### src/rtl/calc_seq_ctrl_pkg.sv
// Shared constants and FSM encoding for the calc-stage sequencer and the calc stage itself.
package calc_seq_ctrl_pkg;

    localparam int unsigned CALC_CNT_LAST   = 67;
    localparam int unsigned CALC_CNT_W      = 7;
    localparam int unsigned CALC_DATA_W     = 8;
    localparam int unsigned CALC_FIFO_DEPTH = 4;
    localparam int unsigned CALC_FRAMES_W   = 16;

    typedef enum logic [1:0] {
        StIdle  = 2'd0,
        StRun   = 2'd1,
        StLatch = 2'd2,
        StCapt  = 2'd3
    } calc_state_e;

endpackage

### src/rtl/calc_seq_ctrl_if.sv
// Operand, calc-stage and result handshake bundle; master = sequencer, slave = environment.
interface calc_seq_ctrl_if
    import calc_seq_ctrl_pkg::*;
#(
    parameter int unsigned CNT_W  = CALC_CNT_W,
    parameter int unsigned DATA_W = CALC_DATA_W
) ();

    logic              src_vld;
    logic              src_rdy;
    logic [CNT_W-1:0]  cnt;
    logic              in_vld;
    logic [DATA_W-1:0] ans_reg;
    logic              res_vld;
    logic              res_rdy;
    logic [DATA_W-1:0] res_data;

    modport master (
        input  src_vld,
        output src_rdy,
        output cnt,
        output in_vld,
        input  ans_reg,
        output res_vld,
        input  res_rdy,
        output res_data
    );

    modport slave (
        output src_vld,
        input  src_rdy,
        input  cnt,
        input  in_vld,
        output ans_reg,
        input  res_vld,
        output res_rdy,
        input  res_data
    );

endinterface

### src/rtl/calc_res_fifo.sv
// Synchronous first-word fall-through result FIFO with count-based full/empty.
module calc_res_fifo
    import calc_seq_ctrl_pkg::*;
#(
    parameter int unsigned DATA_W = CALC_DATA_W,
    parameter int unsigned DEPTH  = CALC_FIFO_DEPTH
) (
    input  logic              clk,
    input  logic              rst_n,
    input  logic              push,
    input  logic [DATA_W-1:0] push_data,
    input  logic              pop,
    output logic [DATA_W-1:0] head,
    output logic              empty,
    output logic              full
);

    localparam int unsigned PtrW = $clog2(DEPTH);
    localparam int unsigned CntW = $clog2(DEPTH + 1);

    logic [DATA_W-1:0] mem_q [DEPTH];
    logic [PtrW-1:0]   rd_ptr_q, wr_ptr_q;
    logic [CntW-1:0]   count_q, count_d;
    logic [DATA_W-1:0] hold_q;
    logic              do_push, do_pop;

    assign empty   = (count_q == '0);
    assign full    = (count_q == CntW'(DEPTH));
    assign do_pop  = pop & ~empty;
    // A pop frees a slot in the same cycle, so push at full is legal alongside a pop.
    assign do_push = push & (~full | do_pop);

    // When empty, present the last popped head rather than a stale slot.
    assign head = empty ? hold_q : mem_q[rd_ptr_q];

    always_comb begin
        count_d = count_q;
        unique case ({do_push, do_pop})
            2'b10:   count_d = count_q + CntW'(1);
            2'b01:   count_d = count_q - CntW'(1);
            default: count_d = count_q;
        endcase
    end

    always_ff @(posedge clk or negedge rst_n) begin
        if (!rst_n) begin
            for (int i = 0; i < int'(DEPTH); i++) begin
                mem_q[i] <= '0;
            end
            rd_ptr_q <= '0;
            wr_ptr_q <= '0;
            count_q  <= '0;
            hold_q   <= '0;
        end else begin
            if (do_push) begin
                mem_q[wr_ptr_q] <= push_data;
                wr_ptr_q        <= wr_ptr_q + PtrW'(1);
            end
            if (do_pop) begin
                hold_q   <= mem_q[rd_ptr_q];
                rd_ptr_q <= rd_ptr_q + PtrW'(1);
            end
            count_q <= count_d;
        end
    end

endmodule

### src/rtl/calc_seq_ctrl.sv
// Calc-stage initiator: sequences operand beats into cnt/in_vld, captures ans_reg at frame
// end into a result FIFO and counts completed frames.
module calc_seq_ctrl
    import calc_seq_ctrl_pkg::*;
#(
    parameter int unsigned CNT_LAST   = CALC_CNT_LAST,
    parameter int unsigned CNT_W      = CALC_CNT_W,
    parameter int unsigned DATA_W     = CALC_DATA_W,
    parameter int unsigned FIFO_DEPTH = CALC_FIFO_DEPTH
) (
    input  logic                     clk,
    input  logic                     rst_n,
    input  logic                     start,
    input  logic                     abort,
    calc_seq_ctrl_if.master          bus,
    output logic                     busy,
    output logic [CALC_FRAMES_W-1:0] frames
);

    localparam logic [CNT_W-1:0] CntLast  = CNT_W'(CNT_LAST);
    localparam logic [CNT_W-1:0] CntLatch = CNT_W'(CNT_LAST + 1);

    calc_state_e              state_q, state_d;
    logic [CNT_W-1:0]         cnt_q, cnt_d;
    logic [CALC_FRAMES_W-1:0] frames_q, frames_d;

    logic              src_rdy;
    logic              accept;
    logic              push;
    logic              fifo_empty, fifo_full;
    logic [DATA_W-1:0] fifo_head;

    assign accept = bus.src_vld & src_rdy;

    always_ff @(posedge clk or negedge rst_n) begin
        if (!rst_n) begin
            state_q  <= StIdle;
            cnt_q    <= '0;
            frames_q <= '0;
        end else begin
            state_q  <= state_d;
            cnt_q    <= cnt_d;
            frames_q <= frames_d;
        end
    end

    always_comb begin
        state_d  = state_q;
        cnt_d    = cnt_q;
        frames_d = frames_q;
        if (push) begin
            frames_d = frames_q + CALC_FRAMES_W'(1);
        end
        if (abort && state_q != StIdle) begin
            state_d = StIdle;
            cnt_d   = '0;
        end else begin
            unique case (state_q)
                StIdle: begin
                    cnt_d = '0;
                    // Start is dropped, not queued, when it cannot be honoured.
                    if (start && !abort && !fifo_full) begin
                        state_d = StRun;
                    end
                end
                StRun: begin
                    if (accept) begin
                        if (cnt_q == CntLast) begin
                            cnt_d   = CntLatch;
                            state_d = StLatch;
                        end else begin
                            cnt_d = cnt_q + CNT_W'(1);
                        end
                    end
                end
                StLatch: begin
                    cnt_d   = '0;
                    state_d = StCapt;
                end
                StCapt: begin
                    cnt_d   = '0;
                    state_d = StIdle;
                end
                default: begin
                    cnt_d   = '0;
                    state_d = StIdle;
                end
            endcase
        end
    end

    always_comb begin
        src_rdy = 1'b0;
        push    = 1'b0;
        busy    = (state_q != StIdle);
        unique case (state_q)
            StRun:   src_rdy = ~abort;
            StCapt:  push    = ~abort;
            default: ;
        endcase
    end

    calc_res_fifo #(
        .DATA_W (DATA_W),
        .DEPTH  (FIFO_DEPTH)
    ) u_res_fifo (
        .clk       (clk),
        .rst_n     (rst_n),
        .push      (push),
        .push_data (bus.ans_reg),
        .pop       (bus.res_rdy),
        .head      (fifo_head),
        .empty     (fifo_empty),
        .full      (fifo_full)
    );

    assign bus.src_rdy  = src_rdy;
    assign bus.in_vld   = accept;
    assign bus.cnt      = cnt_q;
    assign bus.res_vld  = ~fifo_empty;
    assign bus.res_data = fifo_head;
    assign frames       = frames_q;

endmodule

### src/flat_wrapper.sv
// flat-port wrapper written by rule: the top's interface ports become plain ports
module calc_seq_ctrl_flat import calc_seq_ctrl_pkg::*;
#(
    parameter int unsigned CNT_LAST   = CALC_CNT_LAST,
    parameter int unsigned CNT_W      = CALC_CNT_W,
    parameter int unsigned DATA_W     = CALC_DATA_W,
    parameter int unsigned FIFO_DEPTH = CALC_FIFO_DEPTH
)
  (clk, rst_n, start, abort, busy, frames, bus_src_vld, bus_src_rdy, bus_cnt, bus_in_vld, bus_ans_reg, bus_res_vld, bus_res_rdy, bus_res_data);
  calc_seq_ctrl_if #(.CNT_W(CNT_W), .DATA_W(DATA_W)) bus_i ();
  input  logic clk;
  input  logic rst_n;
  input  logic start;
  input  logic abort;
  output logic busy;
  output logic [CALC_FRAMES_W-1:0] frames;
  input wire logic [$bits(bus_i.src_vld)-1:0] bus_src_vld;
  output wire logic [$bits(bus_i.src_rdy)-1:0] bus_src_rdy;
  output wire logic [$bits(bus_i.cnt)-1:0] bus_cnt;
  output wire logic [$bits(bus_i.in_vld)-1:0] bus_in_vld;
  input wire logic [$bits(bus_i.ans_reg)-1:0] bus_ans_reg;
  output wire logic [$bits(bus_i.res_vld)-1:0] bus_res_vld;
  input wire logic [$bits(bus_i.res_rdy)-1:0] bus_res_rdy;
  output wire logic [$bits(bus_i.res_data)-1:0] bus_res_data;
  assign bus_i.src_vld = bus_src_vld;
  assign bus_src_rdy = bus_i.src_rdy;
  assign bus_cnt = bus_i.cnt;
  assign bus_in_vld = bus_i.in_vld;
  assign bus_i.ans_reg = bus_ans_reg;
  assign bus_res_vld = bus_i.res_vld;
  assign bus_i.res_rdy = bus_res_rdy;
  assign bus_res_data = bus_i.res_data;
  calc_seq_ctrl #(.CNT_LAST(CNT_LAST), .CNT_W(CNT_W), .DATA_W(DATA_W), .FIFO_DEPTH(FIFO_DEPTH)) u_core (.clk(clk), .rst_n(rst_n), .start(start), .abort(abort), .bus(bus_i), .busy(busy), .frames(frames));
endmodule
### config.mk
export PLATFORM = ihp-sg13g2
export DESIGN_NAME = calc_seq_ctrl_flat
export DESIGN_NICKNAME = d
export VERILOG_FILES = /design/src/rtl/calc_seq_ctrl_pkg.sv /design/src/rtl/calc_seq_ctrl_if.sv /design/src/rtl/calc_res_fifo.sv /design/src/rtl/calc_seq_ctrl.sv /design/src/flat_wrapper.sv
export SDC_FILE = /design/constraint.sdc
export NUM_CORES = 1
export LEC_CHECK = 0
export ABC_AREA = 1
export BUFFER_PORTS_ARGS = -buffer_cell sg13g2_buf_2
export CORE_UTILIZATION = 30
export CTS_CLUSTER_DIAMETER = 150
export CTS_CLUSTER_SIZE = 6
export DETAILED_ROUTE_END_ITERATION = 8
export PLACE_DENSITY = 0.51
export SYNTH_ARGS = -nofsm -noshare
export SYNTH_HDL_FRONTEND = slang
export SYNTH_SLANG_ARGS = --single-unit
### constraint.sdc
create_clock -name clk -period 1.98 [get_ports clk]
set_input_delay 0 -clock clk [delete_from_list [all_inputs] [get_ports clk]]
set_output_delay 0 -clock clk [all_outputs]
set_load 0.05 [all_outputs]
# After elaboration in Yosys (flattened, before gate mapping)

Cells that the tools add are included.
W data, S select, Z words.

Flip-flop bits (word level): 72
Word-level logic and storage cells: 70
Output and inout bits: 35
Input bits: 14

Add/sub/neg operators: 6
Reduce and logical (&&, ||, !) cells: 12
Bitwise operators: 9
Equal/unequal tests: 10
$lt $le $gt $ge: 3
Muxes and demuxes: 19

Operators with widths:

| operator                | number |
|---|---|
| $bwmux W32              | 1 |
| $mux W8                 | 4 |
| $mux W7                 | 3 |
| $add A16 B1 Y16 const B | 1 |
| $bmux W8 S2             | 1 |
| $demux W8 S2            | 1 |
| $pmux W7 S2             | 1 |
| $mux W2                 | 4 |
| $pmux W2 S4             | 1 |
| $add A7 B1 Y7 const B   | 1 |
| $eq A7 B7 Y1 const B    | 1 |
| $eq A2 B2 Y1 const B    | 3 |
| $ge A3 B3 Y1 const B    | 2 |
| $ne A3 B1 Y1 const B    | 2 |
| $not A2 Y3              | 2 |
| $pmux W3 S2             | 1 |
| $add A2 B1 Y2 const B   | 2 |
| $eq A2 B1 Y1 const B    | 2 |
| $logic_and A1 B1 Y1     | 4 |
| $reduce_bool A2 Y1      | 2 |
| $add A3 B1 Y3 const B   | 1 |
| $and A1 B1 Y1           | 3 |
| $eq A3 B3 Y1 const B    | 1 |
| $logic_not A3 Y1        | 1 |
| other kinds (10)        | 14 |

# Longest topological paths before layout

Gate-level depths: netlist of run 1.

Word-level depth: 7
Depth in mapped cells: 10
Gate-level depth less buffers: 9

# Hierarchy

Synthesis of run 1 repeated with hierarchy kept, for this count alone.

Cells, all modules: 372
Area, all modules: 6159.6 um^2

By module, submodules not included:

| module        | times used | cells an instance | sequential area each (um^2) | area each (um^2) |
|---|---|---|---|---|
| calc_res_fifo | 1          | 252               | 2302.5                      | 4093.0 |
| calc_seq_ctrl | 1          | 120               | 1224.7                      | 2066.6 |

# Least setup slack after synthesis of run 1

Ideal clock, no wire load.

Path type: flip-flop to flip-flop
From: reg u_core.frames_q[0] (netlist: u_core.frames[0])
To: reg u_core.frames_q[15] (netlist: u_core.frames[15])
Data arrival time: 1418 ps
Period minus slack after synthesis: 1547 ps
Buffers on the path: 0
Data required time: 1851 ps
Setup time: 129 ps
Setup slack: 433 ps
Cell stages (with the launch flop): 9
Cells stage by stage: dfrbpq_1 nand2_1 nor3_2 nand4_1 nor3_2 nand3_1 nor3_2 nand3_1 xnor2_1

Longest elaborated chain between the ends: 1

Ends and longest elaborated chain:

| element                | line                | source |
|---|---|---|
| from (decl)            | calc_seq_ctrl.sv:25 | `logic [CALC_FRAMES_W-1:0] frames_q, frames_d;` |
| from (signal assigned) | calc_seq_ctrl.sv:43 | `frames_q <= frames_d;` |
| $add A16 B1 Y16        | calc_seq_ctrl.sv:52 | `frames_d = frames_q + CALC_FRAMES_W'(1);` |

Every way passes these cells.
A chain may end at the register's enable or synchronous reset.

# Worst setup path after layout of run 1

Ends and elaborated chain as after synthesis.

==> metrics.md, run 1 <==
| Metric | Value |
|---|---|
| Status | finished, violations left |
| Violated checks | max-fanout violations |
| Final core occ | between 30 and 40% |
| # IOs | 49 |
| Power share of the clock group | 30.0% |
| CTS sink cnt | 72 |
| Multi-input gate area | 2130 µm² |
| Critical path class | flop to flop |
| Worst setup EP type | flop |
| Static Leak | 807 nW |
| Average wire per standard cell | 22.5 µm |
| Combinational group share of total power | 22.2% |
| RSZ-0062 raised after global routing | false |
| PnR Total Power | roughly 5.7 mW |
| Library cells used by synthesis | 19 |
| Clock Latency Late Sink | 290 ps |
| Worst reg2reg path depth | 8 |
| # diodes | 0 |
| Synth cell count leaders | dfrbpq_1, nand2_1, inv_1 |
| Initial antenna violation count | 0 |
| Worst Hold Class | flop to flop |
| Root Driver | buf_8 |
| Tightest Pin Transition | 359 ps |
| Max-fanout violation count | 1 |
| Leading area contributor after synthesis | dfrbpq_1 |
| Fraction of layout cells with a size suffix above 1 | 14.7% |
| Clock tree from TritonCTS | done |
| Max Clock Freq | between 600 and 700 MHz |
| Sequential cell area | 3530 µm² |
| Max Slew Vio Count | 0 |
| Total wire length | 10800 µm |
| Worst flop-to-flop path startpoint | u_core.frames[0]$_DFFE_PN0P_ |
| Setup ws final | 425 ps |
| DRC Markers | 0 |
| Design Area, Final | between 7000 and 8000 µm² |
| Period utilisation layout | 78.5% |
| Die height | 177 µm |
| Setup violations, final | 0 |
| Sw frac | 26.9% |
| Die area | 31400 µm² |
| Critical R2R Capture | u_core.frames[15]$_DFFE_PN0P_ |
| IO Port Bufs | 48 |
| Area after DPL | between 6000 and 7000 µm² |
| Final nets | 490 |
| Setup Total Neg Slack | 0 ps |
| Drt pass-1 iters | 5 |
| CP Capture Point | u_core.frames[15]$_DFFE_PN0P_ |
| Synth top area share | 58.3% |
| Max FO, Critical Path | 6 |
| Register share of total power | 47.8% |
| Filler cells | around 1300 |
| Non-filler cells, final | 482 |
| Area Growth Syn to Fin | 25.9% |
| Sequential area share after synthesis | around three fifths |
| Post-CTS Setup Bufs | 0 |
| Initial Util | 30.6% |
| Syn Inst Count | 379 |
| Max clock buf depth | 2 |
| YS warnings | 1 |
| CP required | 2150 ps |
| Vias in the first global route | 2878 |
| Vias per cell | 5.57 |
| Pint | ~4.2 mW |
| Number of buffers created by CTS | 17 |
| Reg2reg setup slack | 430 ps |
| Final Hold Fails | 0 |
| Minimum clock period | 1550 ps |
| Die Width | 177 µm |
| VDD IR-drop max | 5.67 mV |
| Tot GR Track Use | 5.02% |
| Clock Pin Slew Worst Setup and Hold Paths | 30 ps |
| Via count | 2685 |
| Worst Setup SP | u_core.frames[0]$_DFFE_PN0P_ |
| Synth Area per Inst | 16.0 µm² |
| GRT overflow | 0 |
| Synth Net Count | 393 |
| #FFs+latches synth | 72 |
| Hold Slack | 279 ps |
| Crit path DAT | approximately 1700 ps |
| Dpl ws | between 400 and 500 ps |
| Psw | between 1.5 and 2 mW |
| Maxcap violations | 0 |
| Well Taps | 0 |
| # rows | 37 |
| Largest net degree at the start of global routing | 17 |
| Placed cells | 444 |
| Htree depth | 4 |
| Netlist Area Pre-Place | roughly 6100 µm² |
| Power per cell area | ~750 nW/µm² |
| Clock Skew | between 2 and 2.5 ps |
| Global-route wire length before repair | 17800 µm |
| DP Wirelength | 8390 µm |
| Type of element launching the critical path | flop |
| Largest cells by area after synthesis | dfrbpq_1, o21ai_1, nand2_1, a21oi_1, inv_1 |
| Count leader, synth | dfrbpq_1 |
| Core Box Area | 19800 µm² |
| Slew Limit Headroom | 85.7% |
| Final GP Congestion | 0.488 |
| Most used DFF post-synth | dfrbpq_1 |
| Post-route ant nets | 0 |
| Count of routing violations after the opening detailed-route iteration | 87 |
-- cell usage in the layout (no fill, tap or decap), types with 3 or more instances in the layout --
| cell | instances |
|---|---|
| buf_2 | 49 |
| xnor2_1 | 14 |
| dlygate4sd3_1 | 13 |
| o21ai_1 | 54 |
| xor2_1 | 3 |
| nor3_1 | 10 |
| inv_1 | 64 |
| nor3_2 | 3 |
| a21oi_1 | 41 |
| buf_16 | 16 |
| buf_1 | 29 |
| dfrbpq_1 | 72 |
| nor2_1 | 30 |
| nand3_1 | 8 |
| nand4_1 | 5 |
| nor2b_1 | 5 |
| nand2_1 | 60 |
-- timing repair --
item	4_1_cts	5_1_grt
hold buffers	13	0
endpoints found under the hold margin	41	0
resized for setup	0	0
-- metal layers --
layer	GRT usage (%)	routed length, µm	vias to the layer above
Metal1	-	-	1480
Metal2	12.2	5890	1197
Metal3	8.30	4920	8
Metal4	0	20	0
Metal5	0	0	-
-- worst max-delay path: stages (launching register included) --
cell	delay [ps]
dfrbpq_1	240
nand2_1	80
nor3_2	90
nand4_1	210
nor3_2	180
nand3_1	220
nor3_2	180
nand3_1	120
xnor2_1	110
-- power groups by stage --
stage / clock, mW / sequential, mW / combinational [mW]
floorplan: 0 / 2.74 / 0.871
global placement: 0 / 2.74 / 1.26
detailed placement: 0 / 2.75 / 1.27
CTS: 1.75 / 2.74 / 1.29
global route: 1.81 / 2.77 / 1.42
finish: 1.72 / 2.73 / 1.27
-- flip-flops by register name (all words and copies together), names as in the netlist --
name                        flops
u_core.bus.cnt                  7
u_core.frames                  16
u_core.state_q                  2
u_core.u_res_fifo.count_q       3
u_core.u_res_fifo.hold_q        8
u_core.u_res_fifo.mem_q        32
u_core.u_res_fifo.rd_ptr_q      2
u_core.u_res_fifo.wr_ptr_q      2
-- worst min path at each step --
stage          cells after the start                                       end                                     start
4_1_cts                            1  u_core.u_res_fifo.count_q[2]$_DFFE_PN0P_  u_core.u_res_fifo.count_q[2]$_DFFE_PN0P_
3_3_place_gp                       3             u_core.bus.cnt[0]$_DFFE_PN0P_                               bus_src_vld
6_report                           1             u_core.frames[15]$_DFFE_PN0P_             u_core.frames[15]$_DFFE_PN0P_
2_1_floorplan                      0             u_core.bus.cnt[0]$_DFFE_PN0P_                                     rst_n
3_5_place_dp                       3             u_core.bus.cnt[4]$_DFFE_PN0P_                               bus_src_vld
5_1_grt                            1             u_core.frames[15]$_DFFE_PN0P_             u_core.frames[15]$_DFFE_PN0P_
-- cell families (layout without fill, tap and decap cells) --
family          Yosys count  in the layout  synth area share (%)
buf+inv                  69            172                  6.59
compound gates           97             97                  14.6
flops                    72             72                  58.3
xor+xnor                 17             17                  4.08
simple gates            124            124                  16.5
-- final cells by class --
type                            instances  share of cell area [%]
Clock buffer                           17                    9.83
Sequential cell                        72                    46.3
Multi-Input combinational cell        238                    27.9
Timing Repair Buffer                   91                    11.4
Inverter                               56                    4.00
Clock inverter                          8                   0.571
No activity file was read; power rests on OpenSTA's default activity.
==> run 2, diff against run 1 <==
--- a/config.mk
+++ b/config.mk
@@ -11,7 +11,7 @@
 export CTS_CLUSTER_DIAMETER = 150
 export CTS_CLUSTER_SIZE = 6
 export DETAILED_ROUTE_END_ITERATION = 8
-export PLACE_DENSITY = 0.51
+export PLACE_DENSITY = 0.53
 export SYNTH_ARGS = -nofsm -noshare
 export SYNTH_HDL_FRONTEND = slang
 export SYNTH_SLANG_ARGS = --single-unit
==> constraint.sdc (replaced) <==
create_clock -name clk -period 1.3 [get_ports clk]
set_input_delay 0 -clock clk [delete_from_list [all_inputs] [get_ports clk]]
set_output_delay 0 -clock clk [all_outputs]
set_load 0.05 [all_outputs]
==> metrics.md, run 2 (synthesis results as in run 1) <==
| Metric | Value |
|---|---|
| Status | finished, violations left |
| Violated checks | max-fanout violations |
| Clock Latency Late Sink | 290 ps |
| Die height | 177 µm |
| Reg with most FFs | u_core.u_res_fifo.mem_q |
| Power per cell area | 1130 nW/µm² |
| Setup Total Neg Slack | 0 ps |
| Metal3 routed WL | 5210 µm |
| Total wire length | 11200 µm |
| Final GP Congestion | just under 0.5 |
| Post-route ant nets | 0 |
| Max clock buf depth | 2 |
| DRC Markers | 0 |
| Minimum clock period | 1250 ps |
| Largest net degree at the start of global routing | 17 |
| Well Taps | 0 |
| Drt pass-1 iters | 4 |
| Die area | 31400 µm² |
| Multi-input gate area | 2200 µm² |
| Final Hold Fails | 0 |
| Root Driver | buf_8 |
| Clock Pin Slew Worst Setup and Hold Paths | ~30 ps |
| Maxcap violations | 0 |
| Hold EP | u_core.state_q[1]$_DFFE_PN0P_ |
| Global-route wire length before repair | 17900 µm |
| Placed cells | 453 |
| Commonest non-fill, non-tap cell in the layout | dfrbpq_1 |
| Core Box Area | 19800 µm² |
| Reg2reg setup slack | 50 ps |
| Vias per cell | about 5.5 |
| Worst setup EP type | flop |
| Worst flop-to-flop path startpoint | u_core.state_q[1]$_DFFE_PN0P_ |
| Type of element launching the critical path | flop |
| Vias in the first global route | 2984 |
| # rows | 37 |
| IO Port Bufs | 48 |
| Min-Delay Path Depth | 5 |
| Sequential cell area | 3540 µm² |
| Worst Hold Class | input pin to flop |
| Max Clock Freq | 797 MHz |
| PnR Total Power | 9.14 mW |
| CTS sink cnt | 72 |
| Dpl ws | -21.0 ps |
| RSZ-0062 raised after global routing | true |
| # diodes | 0 |
| Average wire per standard cell | 21.6 µm |
| CP required | around 1500 ps |
| Number of buffers created by CTS | 17 |
| Setup violations, final | 0 |
| Crit path DAT | roughly 1400 ps |
| Max FO, Critical Path | 4 |
| Area Growth Syn to Fin | 33.1% |
| Clock tree from TritonCTS | done |
| Worst reg2reg path depth | 8 |
| Max Slew Vio Count | 0 |
| Initial antenna violation count | 0 |
| Critical path class | flop to flop |
| Via count | roughly 2800 |
| VDD IR-drop max | between 10 and 15 mV |
| Commonest non-fill, non-tap cells in the layout | dfrbpq_1, inv_1, o21ai_1, buf_2, nand2_1 |
| Initial Util | ~31% |
| Fraction of layout cells with a size suffix above 1 | 21.5% |
| Metal4 Wirelength | 64 µm |
| Critical R2R Capture | u_core.frames[15]$_DFFE_PN0P_ |
| Slew Limit Headroom | between 90% and 100% |
| Setup ws final | 46.1 ps |
| Wl on Metal2 | 5890 µm |
| Tot GR Track Use | 5.00% |
| GRT overflow | 0 |
| Max-fanout violation count | 1 |
| Critical hold path startpoint | start |
| Hold Slack | between 10 and 15 ps |
| Tightest Pin Transition | 240 ps |
| DP Wirelength | 8160 µm |
| Count of routing violations after the opening detailed-route iteration | 100 |
| Max FFs per register | 32 |
| Static Leak | 784 nW |
| Clock Skew | 7.07 ps |
| # IOs | 49 |
| Htree depth | 4 |
| Final nets | just over 500 |
| Filler cells | 1243 |
| Period utilisation layout | 96.5% |
| Non-filler cells, final | 516 |
| Die Width | 177 µm |
run 2: changes by cell type in the layout (fill, tap and decap cells not counted), moves of 3 or more:
| cell | previous run | this run |
|---|---|---|
| buf_8 | 1 | 4 |
| dfrbpq_1 | 72 | 65 |
| nor3_2 | 3 | 6 |
| nand2_1 | 60 | 51 |
| dfrbpq_2 | 0 | 7 |
| nand2_2 | 1 | 10 |
| nor3_1 | 10 | 7 |
| buf_2 | 49 | 54 |
| buf_4 | 0 | 7 |
| buf_1 | 29 | 49 |
run 2: power by group:
group | switching (mW) | internal [mW]
registers | 0.257 | 3.91
clock network | 0.792 | 1.92
logic | 1.42 | 0.839
total | 2.47 | 6.67
run 2: metal layers:
layer   global-route usage (%)  part of all wire [%]  vias to the layer above
Metal3                    8.78                    47                       13
Metal4                       0                  0.57                        0
Metal2                    11.4                    53                     1289
Metal1                       -                     -                     1542
Metal5                       0                     0                        -
run 2: timing repair:
item | 4_1_cts | 5_1_grt
setup endpoints to repair | 6 | 42
hold endpoints to repair | 42 | 0
hold buffers | 12 | 0
setup buffers | 3 | 16
pin swaps | 2 | 6
resized for setup | 4 | 32
run 2: cell type report:
cell class              instances  share of cell area [%]
repair buffers                118                    14.4
flip-flops and latches         72                    43.9
clock buffers                  24                    9.93
clock inverters                 8                   0.541
inverters                      56                    3.83
multi-input cells             238                    27.3
run 2: worst max path at each step:
stage	start	endpoint	slack, ps
finish	u_core.state_q[1]$_DFFE_PN0P_	u_core.frames[15]$_DFFE_PN0P_	50
global route	u_core.state_q[0]$_DFFE_PN0P_	u_core.frames[15]$_DFFE_PN0P_	-70
detailed placement	u_core.state_q[1]$_DFFE_PN0P_	u_core.frames[15]$_DFFE_PN0P_	-20
CTS	u_core.u_res_fifo.count_q[0]$_DFFE_PN0P_	bus_res_data[6]	2
global placement	u_core.state_q[1]$_DFFE_PN0P_	u_core.frames[15]$_DFFE_PN0P_	30
floorplan	u_core.state_q[1]$_DFFE_PN0P_	u_core.frames[15]$_DFFE_PN0P_	-130
run 2: through the flow:
step | utilization (%) | cell area, µm²
floorplan | - | 6070
global placement | 33.9 | 6710
detailed placement | 33.9 | 6710
CTS | 39.3 | 7790
global route | 40.7 | 8060
finish | 40.7 | 8060
run 2: critical path: stages (launching register included):
cell and delay, ps:
dfrbpq_2 190, nand2_2 60, nor2_2 100, nand4_1 180, nor3_2 110, nand3_1 130, nor3_2 130, nand3_1 120
xnor2_1 110
